===== src/rtl/rx_bit_unstuffer.sv =====
// ---------------------------------------------------------------------------
// rx_bit_unstuffer
// Removes USB stuffed bits from the NRZI-decoded receive stream. After every
// run of RUN_LEN consecutive ones, the next strobed bit is a stuffed bit. That
// bit is dropped. If it is not 0, a stuff error is flagged.
//
// Parameters
//   RUN_LEN          ones per run before a stuffed bit (2..15)
//   CNT_W            run counter width, 2**CNT_W > RUN_LEN
// Ports
//   clk              system clock, rising edge
//   n_rst            asynchronous active-low reset
//   d_decoded        decoded bit, sampled when data_enable=1
//   data_enable      one-cycle strobe per received bit
//   sync_clear       synchronous packet clear (SYNC/EOP), wins over strobe
//   d_unstuffed      registered data bit, holds between strobes
//   bit_valid        one-cycle pulse, d_unstuffed carries a real bit
//   unstuff_hold     registered level, next strobed bit is a stuffed bit
//   stuff_err        sticky stuffed-bit violation flag
//   stuff_err_pulse  one-cycle pulse on the violating strobe
//   run_count        current consecutive-ones count
// ---------------------------------------------------------------------------
module rx_bit_unstuffer #(
   parameter int unsigned RUN_LEN = 6,
   parameter int unsigned CNT_W   = 4
) (
   input  logic             clk,
   input  logic             n_rst,
   input  logic             d_decoded,
   input  logic             data_enable,
   input  logic             sync_clear,
   output logic             d_unstuffed,
   output logic             bit_valid,
   output logic             unstuff_hold,
   output logic             stuff_err,
   output logic             stuff_err_pulse,
   output logic [CNT_W-1:0] run_count
);

   localparam logic [CNT_W-1:0] RUN_LEN_C = CNT_W'(RUN_LEN);

   typedef enum logic {
      ST_RUN   = 1'b0,
      ST_STUFF = 1'b1
   } state_t;

   state_t           r_state;
   state_t           w_state_nxt;
   logic [CNT_W-1:0] r_count;
   logic [CNT_W-1:0] w_count_nxt;
   logic [CNT_W-1:0] w_count_inc;
   logic             r_data;
   logic             w_data_nxt;
   logic             r_valid;
   logic             w_valid_nxt;
   logic             r_hold;
   logic             r_err;
   logic             w_err_nxt;
   logic             r_err_pulse;
   logic             w_err_pulse_nxt;

   assign w_count_inc = r_count + CNT_W'(1);

   // State register
   always_ff @(posedge clk or negedge n_rst) begin
      if (!n_rst) begin
         r_state <= ST_RUN;
      end else begin
         r_state <= w_state_nxt;
      end
   end

   // Next-state and next-output logic; sync_clear drops any strobe in its cycle
   always_comb begin
      w_state_nxt     = r_state;
      w_count_nxt     = r_count;
      w_data_nxt      = r_data;
      w_valid_nxt     = 1'b0;
      w_err_nxt       = r_err;
      w_err_pulse_nxt = 1'b0;

      if (sync_clear) begin
         w_state_nxt = ST_RUN;
         w_count_nxt = '0;
         w_err_nxt   = 1'b0;
         w_data_nxt  = 1'b1;
      end else if (data_enable) begin
         case (r_state)
            ST_RUN: begin
               w_data_nxt  = d_decoded;
               w_valid_nxt = 1'b1;
               if (d_decoded) begin
                  w_count_nxt = w_count_inc;
                  if (w_count_inc == RUN_LEN_C) begin
                     w_state_nxt = ST_STUFF;
                  end
               end else begin
                  w_count_nxt = '0;
               end
            end
            ST_STUFF: begin
               // Stuffed bit is discarded; ones never carry across it
               w_count_nxt = '0;
               w_state_nxt = ST_RUN;
               if (d_decoded) begin
                  w_err_nxt       = 1'b1;
                  w_err_pulse_nxt = 1'b1;
               end
            end
            default: begin
               w_state_nxt = ST_RUN;
               w_count_nxt = '0;
            end
         endcase
      end
   end

   // Output registers
   always_ff @(posedge clk or negedge n_rst) begin
      if (!n_rst) begin
         r_count     <= '0;
         r_data      <= 1'b1;
         r_valid     <= 1'b0;
         r_hold      <= 1'b0;
         r_err       <= 1'b0;
         r_err_pulse <= 1'b0;
      end else begin
         r_count     <= w_count_nxt;
         r_data      <= w_data_nxt;
         r_valid     <= w_valid_nxt;
         r_hold      <= (w_state_nxt == ST_STUFF);
         r_err       <= w_err_nxt;
         r_err_pulse <= w_err_pulse_nxt;
      end
   end

   assign d_unstuffed     = r_data;
   assign bit_valid       = r_valid;
   assign unstuff_hold    = r_hold;
   assign stuff_err       = r_err;
   assign stuff_err_pulse = r_err_pulse;
   assign run_count       = r_count;

endmodule


===== config.mk =====
export PLATFORM = ihp-sg13g2
export DESIGN_NAME = rx_bit_unstuffer
export DESIGN_NICKNAME = d
export VERILOG_FILES = /design/src/rtl/rx_bit_unstuffer.sv
export SDC_FILE = /design/constraint.sdc
export NUM_CORES = 1
export LEC_CHECK = 0
export BUFFER_PORTS_ARGS = -buffer_cell sg13g2_buf_2
export CAP_MARGIN = 5
export CORE_AREA = 18 18 81 84
export CTS_BUF_LIST = sg13g2_buf_4 sg13g2_buf_8
export DETAILED_ROUTE_END_ITERATION = 12
export DIE_AREA = 0 0 99 102
export GPL_TIMING_DRIVEN = 0
export HOLD_SLACK_MARGIN = 0.1
export PLACE_DENSITY_LB_ADDON = 0.25
export SLEW_MARGIN = 20
export SYNTH_ARGS = -nofsm -noshare
export SYNTH_HDL_FRONTEND = slang
export SYNTH_SLANG_ARGS = --single-unit

===== constraint.sdc =====
create_clock -name clk -period 0.8 [get_ports clk]
set_input_delay 0.08 -clock clk [delete_from_list [all_inputs] [get_ports clk]]
set_output_delay 0.08 -clock clk [all_outputs]
set_load 0.02 [all_outputs]

After elaboration in Yosys (flattened, before gate mapping) --
Index checks and enable logic that the tools add are counted.
Storage, ports and cells: register bits after elaboration 9, bits of input ports 5, output and inout bits 9, logic and storage cells 38
Operators by class: add/sub/neg operators 1, equal/unequal tests 2, muxes and demuxes 23, bitwise operators 1, reductions and logical operators 5
Operators by type and width (count):
- $mux W1 | 18
- $mux W4 | 3
- $pmux W4 S2 | 1
- $reduce_bool A2 Y1 | 3
- $add A4 B1 Y4 const B | 1
- $eq A4 B3 Y1 const B | 1
- $reduce_and A3 Y1 | 1
- $ne A2 B2 Y1 const B | 1
- $pmux W1 S2 | 1
- $reduce_and A2 Y1 | 1
- $not A1 Y1 | 1

Longest topological paths before layout --
Gate-level depths: netlist of the first run.
depth in word-level cells 7, gate-level depth with buffers 4, mapped depth without buffers 4

Worst setup path after synthesis of the first run --
Ideal clock, no wire load.
path type register to register, from register unstuff_hold (netlist name), to register r_count[2], in the netlist run_count[2], setup time 0.118 ns, data arrival time 0.653 ns, data required time 0.682 ns, setup slack 0.030 ns, stages on the path, launching flop included 5, buffers on the path 0, period minus slack after synthesis 0.770 ns, cell sequence dfrbpq_1 -> inv_4 -> nand4_1 -> nor3_2 -> a21o_1
RTL lines:
- to (signal assigned) | line 128 | r_count <= w_count_nxt;
- to (decl) | line 49 | logic [CNT_W-1:0] r_count;

==> reports/metrics.yaml, run 1 <==
outcome: "complete, no violations"
gr-usage-all-layers_pct: 2.14
clock_latency_ns: 0.17
critical_path.endpoint_type: "flop"
finalPower_uw: 930
wire_per_inst_um: 22.5
core_region_area_mm2: 0.00401
finalSetupViolCount: 0
crit_path_start_kind: "flop"
rsz0062_at_grt: "false"
cts_tree: "done"
drive_above_1_share_pct: 37.5
p_leak_nw: 190
required_ns: 0.85
cts-root-buf: "buf_4"
route.layer.metal2.wl_um: 761
metal3_length_um: 657
port_buffers: 13
slew_headroom_pct: 90.9
fp.dieArea_mm2: 0.0101
tightest_slew_ns: 0.228
ys_seq_area_share_pct: 57.3
die_h_um: 102
antennaDiodeCount: 0
period_needed_ns: 0.743
grt_first_pass_wirelength_um: 2340
ant_nets: 0
min_path_type: "primary input to flop"
ir_drop_mv: 3.25
synth-seq-cells: 9
die_w_um: 99
area_delta_synth_final_pct: 29.5
via_per_inst: 5.56
first_pass_iters: 4
grt_overflow: 0
yosysUniqueCellTypes: 18
hpwl_um: 1130
clk_pin_slew_ns: 0.04
syn_nets: 48
netlist_instances: 43
antenna_found_initial: 0
whs_path_depth: 2
clock_sinks: 9
powerDensity_mw_per_mm2: 934
hold_violations: 0
fillers: 291
dr_wl_metal4_um: 20
grt_pass1_vias: 393
yosysWarnings: 1
start_util_pct: 19.2
maxSlewViolCount: 0
drt_iter0_markers: 9
num_tap_cells: 0
fin_area_um2: 996
crit_type: "flop to flop"
cts_max_level: 1
vias: 356
cts.path.max_buffers: 2
remaining_drc_errors: 0
regArea_um2: 445
placement.cell_area_um2: 894
drt-total-wl_um: 1440
critPathArrivalTime_ns: 0.79
max_freq_mhz: 1350
rrSetupSlack_ns: 0.06
r2r_cells: 5
syn_area_um2: 769
drv_fanout: 0
boundaryPins: 14
grt_max_degree: 9
skew_ns: 0.00212
fin_crit_sh_pct: 92.8
nets: 70
gp_congestion: 0.457
rows: 17
numCtsBuffers: 3
crit_fanout: 7
multiInputGateArea_um2: 307
max_cap_viol_count: 0
syn_avg_cell_area_um2: 17.9
[through the flow]
stage / util [%] / setup slack, ns / setup TNS, ns / hold slack, ns / cells
floorplan: - / 0.0297 / 0 / 0.136 / 43
global placement: 22.1 / -0.0126 / -0.0157 / 0.272 / 56
detailed placement: 22.3 / -0.0237 / -0.0237 / 0.248 / 57
CTS: 24.3 / 0.00374 / 0 / 0.106 / 63
global route: 24.8 / 0.000204 / 0 / 0.108 / 64
finish: 24.8 / 0.0573 / 0 / 0.101 / 64
[flip-flops by register name, indices dropped and copies added (netlist names)]
name             flops
bit_valid            1
stuff_err_pulse      1
d_unstuffed          1
stuff_err            1
run_count            4
unstuff_hold         1
[critical path: stages, from the launching register on]
cell      delay (ns)
dfrbpq_2        0.22
inv_4           0.03
nand4_1         0.10
buf_4           0.11
nor3_2          0.08
a21o_1          0.08
[per-layer routing]
metal	vias up	global-route usage (%)	part of all wire [%]
Metal5	-	0	0
Metal4	0	0	1.4
Metal3	6	3.49	46
Metal2	152	5.22	53
Metal1	198	-	-
[cell families after synthesis]
group,Yosys count,share of synthesized area [%]
and+or+nand+nor,20,24.8
AOI/OAI and AO/OA,10,13.7
buffers and inverters,4,4.25
DFF,9,57.3
[path summary, 6_finish.rpt]
check	from	to
setup / recovery	unstuff_hold	run_count[2]
hold / removal	sync_clear	d_unstuffed
setup reg to reg	unstuff_hold	run_count[2]
hold reg to reg	d_unstuffed	d_unstuffed
max in group asynchronous	n_rst	run_count[0]
min in group asynchronous	n_rst	run_count[3]
[what timing repair did]
action	CTS	global route
setup buffers	1	1
endpoints found under the setup margin	1	3
hold buffers	1	0
pin swaps	1	1
hold endpoints to repair	1	0
gates resized for setup	0	3
[area by class of cell]
cell class / instances / area share, %
clock buffer: 3 / 4.37
timing repair buffer: 17 / 16.4
multi-input combinational: 30 / 30.8
sequential: 9 / 44.6
inverter: 4 / 3.28
clock inverter: 1 / 0.546
[cells in the final DEF (no fill, tap or decap)]
cell and count:
nor4_2 1, nor3_2 1, nand4_1 1, nor2_1 2, nor2_2 1, nor4_1 1
nand3_1 2, and2_1 1, buf_4 4, inv_4 2, o21ai_1 4, a21oi_1 2
nor2b_1 1, nand2_1 3, a21o_1 4, inv_1 3, buf_1 2, and3_1 1
dfrbpq_1 7, dfrbpq_2 2, dlygate4sd3_1 1, nand2b_1 3, buf_2 13, nor3_1 2
[cell usage after synthesis, drive strengths merged]
cell type,number,area (um2)
dfrbpq,9,441
a21o,4,50.8
inv,4,32.7
o21ai,4,36.3
nand2,3,21.8
nand2b,3,27.2
nor2,3,25.4
nor3,3,34.5
a21oi,2,18.1
nand3,2,18.1
nor4,2,21.8
and2,1,9.07
and3,1,12.7
nand4,1,10.9
nor2b,1,9.07
[power breakdown]
part,switching [mW],internal (mW)
Combinational,0.0345,0.0256
Sequential,0.00472,0.619
Clock,0.105,0.141
Power figures use the tool's default switching activity.
==> run 2, diff against run 1 <==
--- a/config.mk
+++ b/config.mk
@@ -7,10 +7,10 @@
 export LEC_CHECK = 0
 export BUFFER_PORTS_ARGS = -buffer_cell sg13g2_buf_2
 export CAP_MARGIN = 5
-export CORE_AREA = 18 18 81 84
+export CORE_AREA = 20 20 83 86
 export CTS_BUF_LIST = sg13g2_buf_4 sg13g2_buf_8
 export DETAILED_ROUTE_END_ITERATION = 12
-export DIE_AREA = 0 0 99 102
+export DIE_AREA = 0 0 103 106
 export GPL_TIMING_DRIVEN = 0
 export HOLD_SLACK_MARGIN = 0.1
 export PLACE_DENSITY_LB_ADDON = 0.25
==> reports/metrics.yaml, run 2 (synthesis results as in run 1) <==
gp_congestion: 0.470
critPathArrivalTime_ns: 0.80
boundaryPins: 14
r2r_cells: 4
grt_pass1_vias: 409
antenna_found_initial: 0
post-route-util_pct: 26.5
die_w_um: 103
fp.dieArea_mm2: 0.0109
wire_per_inst_um: 22.4
max_freq_mhz: 1340
metal3_length_um: 612
cts.path.max_buffers: 2
rows: 16
grt_first_pass_wirelength_um: 2490
clk_pin_slew_ns: 0.04
skew_ns: 0.000925
fin_crit_sh_pct: 93.0
largest_reg_flops: 4
die_h_um: 106
remaining_drc_errors: 0
slew_headroom_pct: 91.1
maxSlewViolCount: 0
core_region_area_mm2: 0.00377
cpMaxStageDelayCell: "dfrbpq_2"
path_cells: "inv_4 > nand3_1 > nor4_1 > a21o_1"
crit_fanout: 7
area_delta_synth_final_pct: 30.2
r2r_end: "unstuff_hold"
layout_commonest_cell: "buf_2"
drt_iter0_markers: 15
start_util_pct: 20.4
hpwl_um: 1180
grt_overflow: 0
finalWorstSetupSlack_ns: 0.0563
ant_nets: 0
clock_sinks: 9
max_cap_viol_count: 0
via_per_inst: 5.66
tns_ns: 0
ir_drop_mv: 2.76
nets: 71
final_cell_mix: "13 x buf_2, 7 x dfrbpq_1, 4 x o21ai_1, 4 x a21o_1, 4 x buf_4"
cpLargestDelayFamily: "simple AND/OR/NAND/NOR gates"
highest_layer: "Metal3"
critical_path.endpoint_type: "flop"
holdPathEnd: "stuff_err_pulse"
first_pass_iters: 3
finalSetupViolCount: 0
grt_max_degree: 9
path_buf_inv: 1
p_leak_nw: 173
fillers: 281
critical_path.max_stage_delay_ns: 0.22
outcome: "complete, no violations"
port_buffers: 13
cts_max_level: 1
required_ns: 0.85
hold_violations: 0
crit_path_start_kind: "flop"
place_ws_ns: -0.0292
drv_fanout: 0
cts-root-buf: "buf_4"
gr-usage-all-layers_pct: 2.19
dr_wl_metal4_um: 0
drive_above_1_share_pct: 35.4
numCtsBuffers: 3
hold_start: "d_decoded"
vias: 368
num_tap_cells: 0
period_needed_ns: 0.744
min_path_type: "primary input to flop"
cts_tree: "done"
tightest_slew_ns: 0.224
whs_path_depth: 2
clock_latency_ns: 0.16
antennaDiodeCount: 0
route.layer.metal2.wl_um: 843
timing.rr.start: "unstuff_hold"
drt-total-wl_um: 1460
crit_type: "flop to flop"
rrSetupSlack_ns: 0.06
powerDensity_mw_per_mm2: 926
[run 2: changes by cell type in the layout (fill, tap and decap cells not counted), sizes merged]
cell,previous run,this run
dlygate4sd3,1,2
[run 2: through the flow]
step / std cells / power (mW) / instance area, um2 / hold slack, ns
2_1_floorplan: 43 / 0.654 / 769 / 0.136
3_3_place_gp: 56 / 0.682 / 887 / 0.268
3_5_place_dp: 57 / 0.684 / 894 / 0.247
4_1_cts: 64 / 0.933 / 992 / 0.107
5_1_grt: 65 / 0.969 / 1000 / 0.116
6_report: 65 / 0.927 / 1000 / 0.110
[run 2: what timing repair did]
item | in CTS | in global routing
setup buffers | 1 | 1
cloned | 0 | 0
hold buffers | 2 | 0
endpoints found under the hold margin | 2 | 0
pin swaps | 1 | 1
resized for setup | 1 | 1
endpoints found under the setup margin | 2 | 2
[run 2: worst max path at each step]
stage / depth (start not counted) / slack, ns / from / end
after floorplan: 4 / 0.03 / unstuff_hold / run_count[2]
after global placement: 4 / -0.03 / unstuff_hold / run_count[2]
after detailed placement: 4 / -0.03 / unstuff_hold / run_count[2]
final: 4 / 0.06 / unstuff_hold / unstuff_hold
after global routing: 4 / -0.001 / unstuff_hold / unstuff_hold
after CTS: 4 / 0.01 / unstuff_hold / unstuff_hold
[run 2: layer usage]
layer	global-route usage [%]	vias up
Metal5	0	-
Metal4	0	0
Metal3	3.19	0
Metal2	5.98	166
Metal1	-	202
[run 2: report_power, final]
part,switching [mW],total [mW],internal (mW)
Combinational,0.0338,0.0619,0.0281
Clock,0.0998,0.241,0.141
Sequential,0.00517,0.624,0.619
Total,0.139,0.927,0.788
[run 2: cell type report]
class / instances / area (um2) / area share (%)
clock buffers: 3 / 43.5 / 4.35
clock inverters: 1 / 5.44 / 0.543
inverters: 4 / 32.7 / 3.26
repair buffers: 18 / 180 / 17.9
multi-input cells: 30 / 296 / 29.5
flip-flops and latches: 9 / 445 / 44.4
==> run 3, diff against run 2 <==
--- a/config.mk
+++ b/config.mk
@@ -9,11 +9,12 @@
 export CAP_MARGIN = 5
 export CORE_AREA = 20 20 83 86
 export CTS_BUF_LIST = sg13g2_buf_4 sg13g2_buf_8
+export CTS_CLUSTER_SIZE = 8
 export DETAILED_ROUTE_END_ITERATION = 12
 export DIE_AREA = 0 0 103 106
 export GPL_TIMING_DRIVEN = 0
 export HOLD_SLACK_MARGIN = 0.1
-export PLACE_DENSITY_LB_ADDON = 0.25
+export SKIP_LAST_GASP = 1
 export SLEW_MARGIN = 20
 export SYNTH_ARGS = -nofsm -noshare
 export SYNTH_HDL_FRONTEND = slang
==> reports/metrics.yaml, run 3 (synthesis results as in run 1) <==
grt_pass1_vias: 375
hold_ws_ns: 0.114
metal3_length_um: 688
min_path_type: "primary input to flop"
core_region_area_mm2: 0.00377
layout_commonest_cell: "buf_2"
cts.path.max_buffers: 2
clk_pin_slew_ns: 0.04
num_tap_cells: 0
critical_path.endpoint_type: "flop"
via_per_inst: 5.56
nets: 70
grt_first_pass_wirelength_um: 2320
place_ws_ns: -0.0123
finalPower_uw: 927
first_pass_iters: 3
largest_reg_flops: 4
grt_overflow: 0
drive_above_1_share_pct: 37.5
wire_per_inst_um: 24.2
numCtsBuffers: 3
p_leak_nw: 174
grt_max_degree: 9
skew_ns: 0.00409
rsz0062_at_grt: "true"
cts-root-buf: "buf_4"
fin_area_um2: 1000
required_ns: 0.85
gr-usage-all-layers_pct: 2.04
max_freq_mhz: 1280
fp.dieArea_mm2: 0.0109
period_needed_ns: 0.781
fin_crit_sh_pct: 97.7
finalSetupViolCount: 0
cpMaxStageDelayCell: "dfrbpq_2"
route.layer.metal2.wl_um: 847
placed_cells: 57
fin_cells: 64
die_w_um: 103
tns_ns: 0
clock_latency_ns: 0.17
cts_max_level: 1
dr_wl_metal4_um: 13
drt-total-wl_um: 1550
start_util_pct: 20.4
area_delta_synth_final_pct: 30.0
max_cap_viol_count: 0
crit_fanout: 7
ir_drop_mv: 4.62
port_buffers: 13
slew_headroom_pct: 90.8
die_h_um: 106
r2r_cells: 4
highest_layer: "Metal4"
path_cells: "inv_4 > nand3_1 > nor4_2 > a21o_1"
antennaDiodeCount: 0
regArea_um2: 445
multiInputGateArea_um2: 307
powerDensity_mw_per_mm2: 928
vias: 356
post-route-util_pct: 26.5
ant_nets: 0
remaining_drc_errors: 0
critPathArrivalTime_ns: 0.83
hpwl_um: 1210
hold_violations: 0
whs_path_depth: 2
finalWorstSetupSlack_ns: 0.0188
tightest_slew_ns: 0.230
boundaryPins: 14
rows: 16
critical_path.max_stage_delay_ns: 0.23
crit_type: "flop to flop"
crit_path_start_kind: "flop"
gp_congestion: 0.478
clock_sinks: 9
final_cell_mix: "14 x buf_2, 7 x dfrbpq_1, 4 x o21ai_1, 4 x a21o_1"
cts_tree: "done"
drt_iter0_markers: 37
drv_fanout: 0
outcome: "complete, no violations"
maxSlewViolCount: 0
fillers: 281
antenna_found_initial: 0
placement.cell_area_um2: 894
-- run 3: critical path: cells and delay by family, from the launching register on --
family          cells  cell delay [ns]
flops               1             0.23
buf+inv             1             0.04
simple gates        2             0.30
compound gates      1             0.10
-- run 3: layer usage --
metal   vias to the layer above  global-route usage, %
Metal1                      199                      -
Metal2                      154                   5.20
Metal3                        3                   3.26
Metal4                        0                      0
Metal5                        -                      0
-- run 3: final timing paths --
kind | slack, ns | end | from
max | 0.02 | unstuff_hold | unstuff_hold
min | 0.11 | stuff_err_pulse | d_decoded
max reg2reg | 0.02 | unstuff_hold | unstuff_hold
min reg2reg | 0.31 | d_unstuffed | d_unstuffed
max in group asynchronous | 0.05 | stuff_err | n_rst
min in group asynchronous | 0.46 | stuff_err_pulse | n_rst
-- run 3: power by group --
group          internal, mW  total, mW  switching [mW]
sequential            0.619      0.624         0.00521
combinational        0.0267     0.0611          0.0345
clock                 0.141      0.242           0.101
total                 0.787      0.927           0.140
-- run 3: area by class of cell --
class	instances	share of cell area (%)
multi-input combinational	30	30.7
clock buffer	3	4.36
timing repair buffer	17	16.7
sequential	9	44.5
clock inverter	1	0.544
inverter	4	3.27
-- run 3: what timing repair did --
| action | 4_1_cts | 5_1_grt |
|---|---|---|
| pin swaps | 0 | 2 |
| hold endpoints to repair | 2 | 0 |
| resized for setup | 1 | 2 |
| hold buffers | 2 | 0 |
| endpoints found under the setup margin | 2 | 4 |
| setup buffers | 0 | 1 |
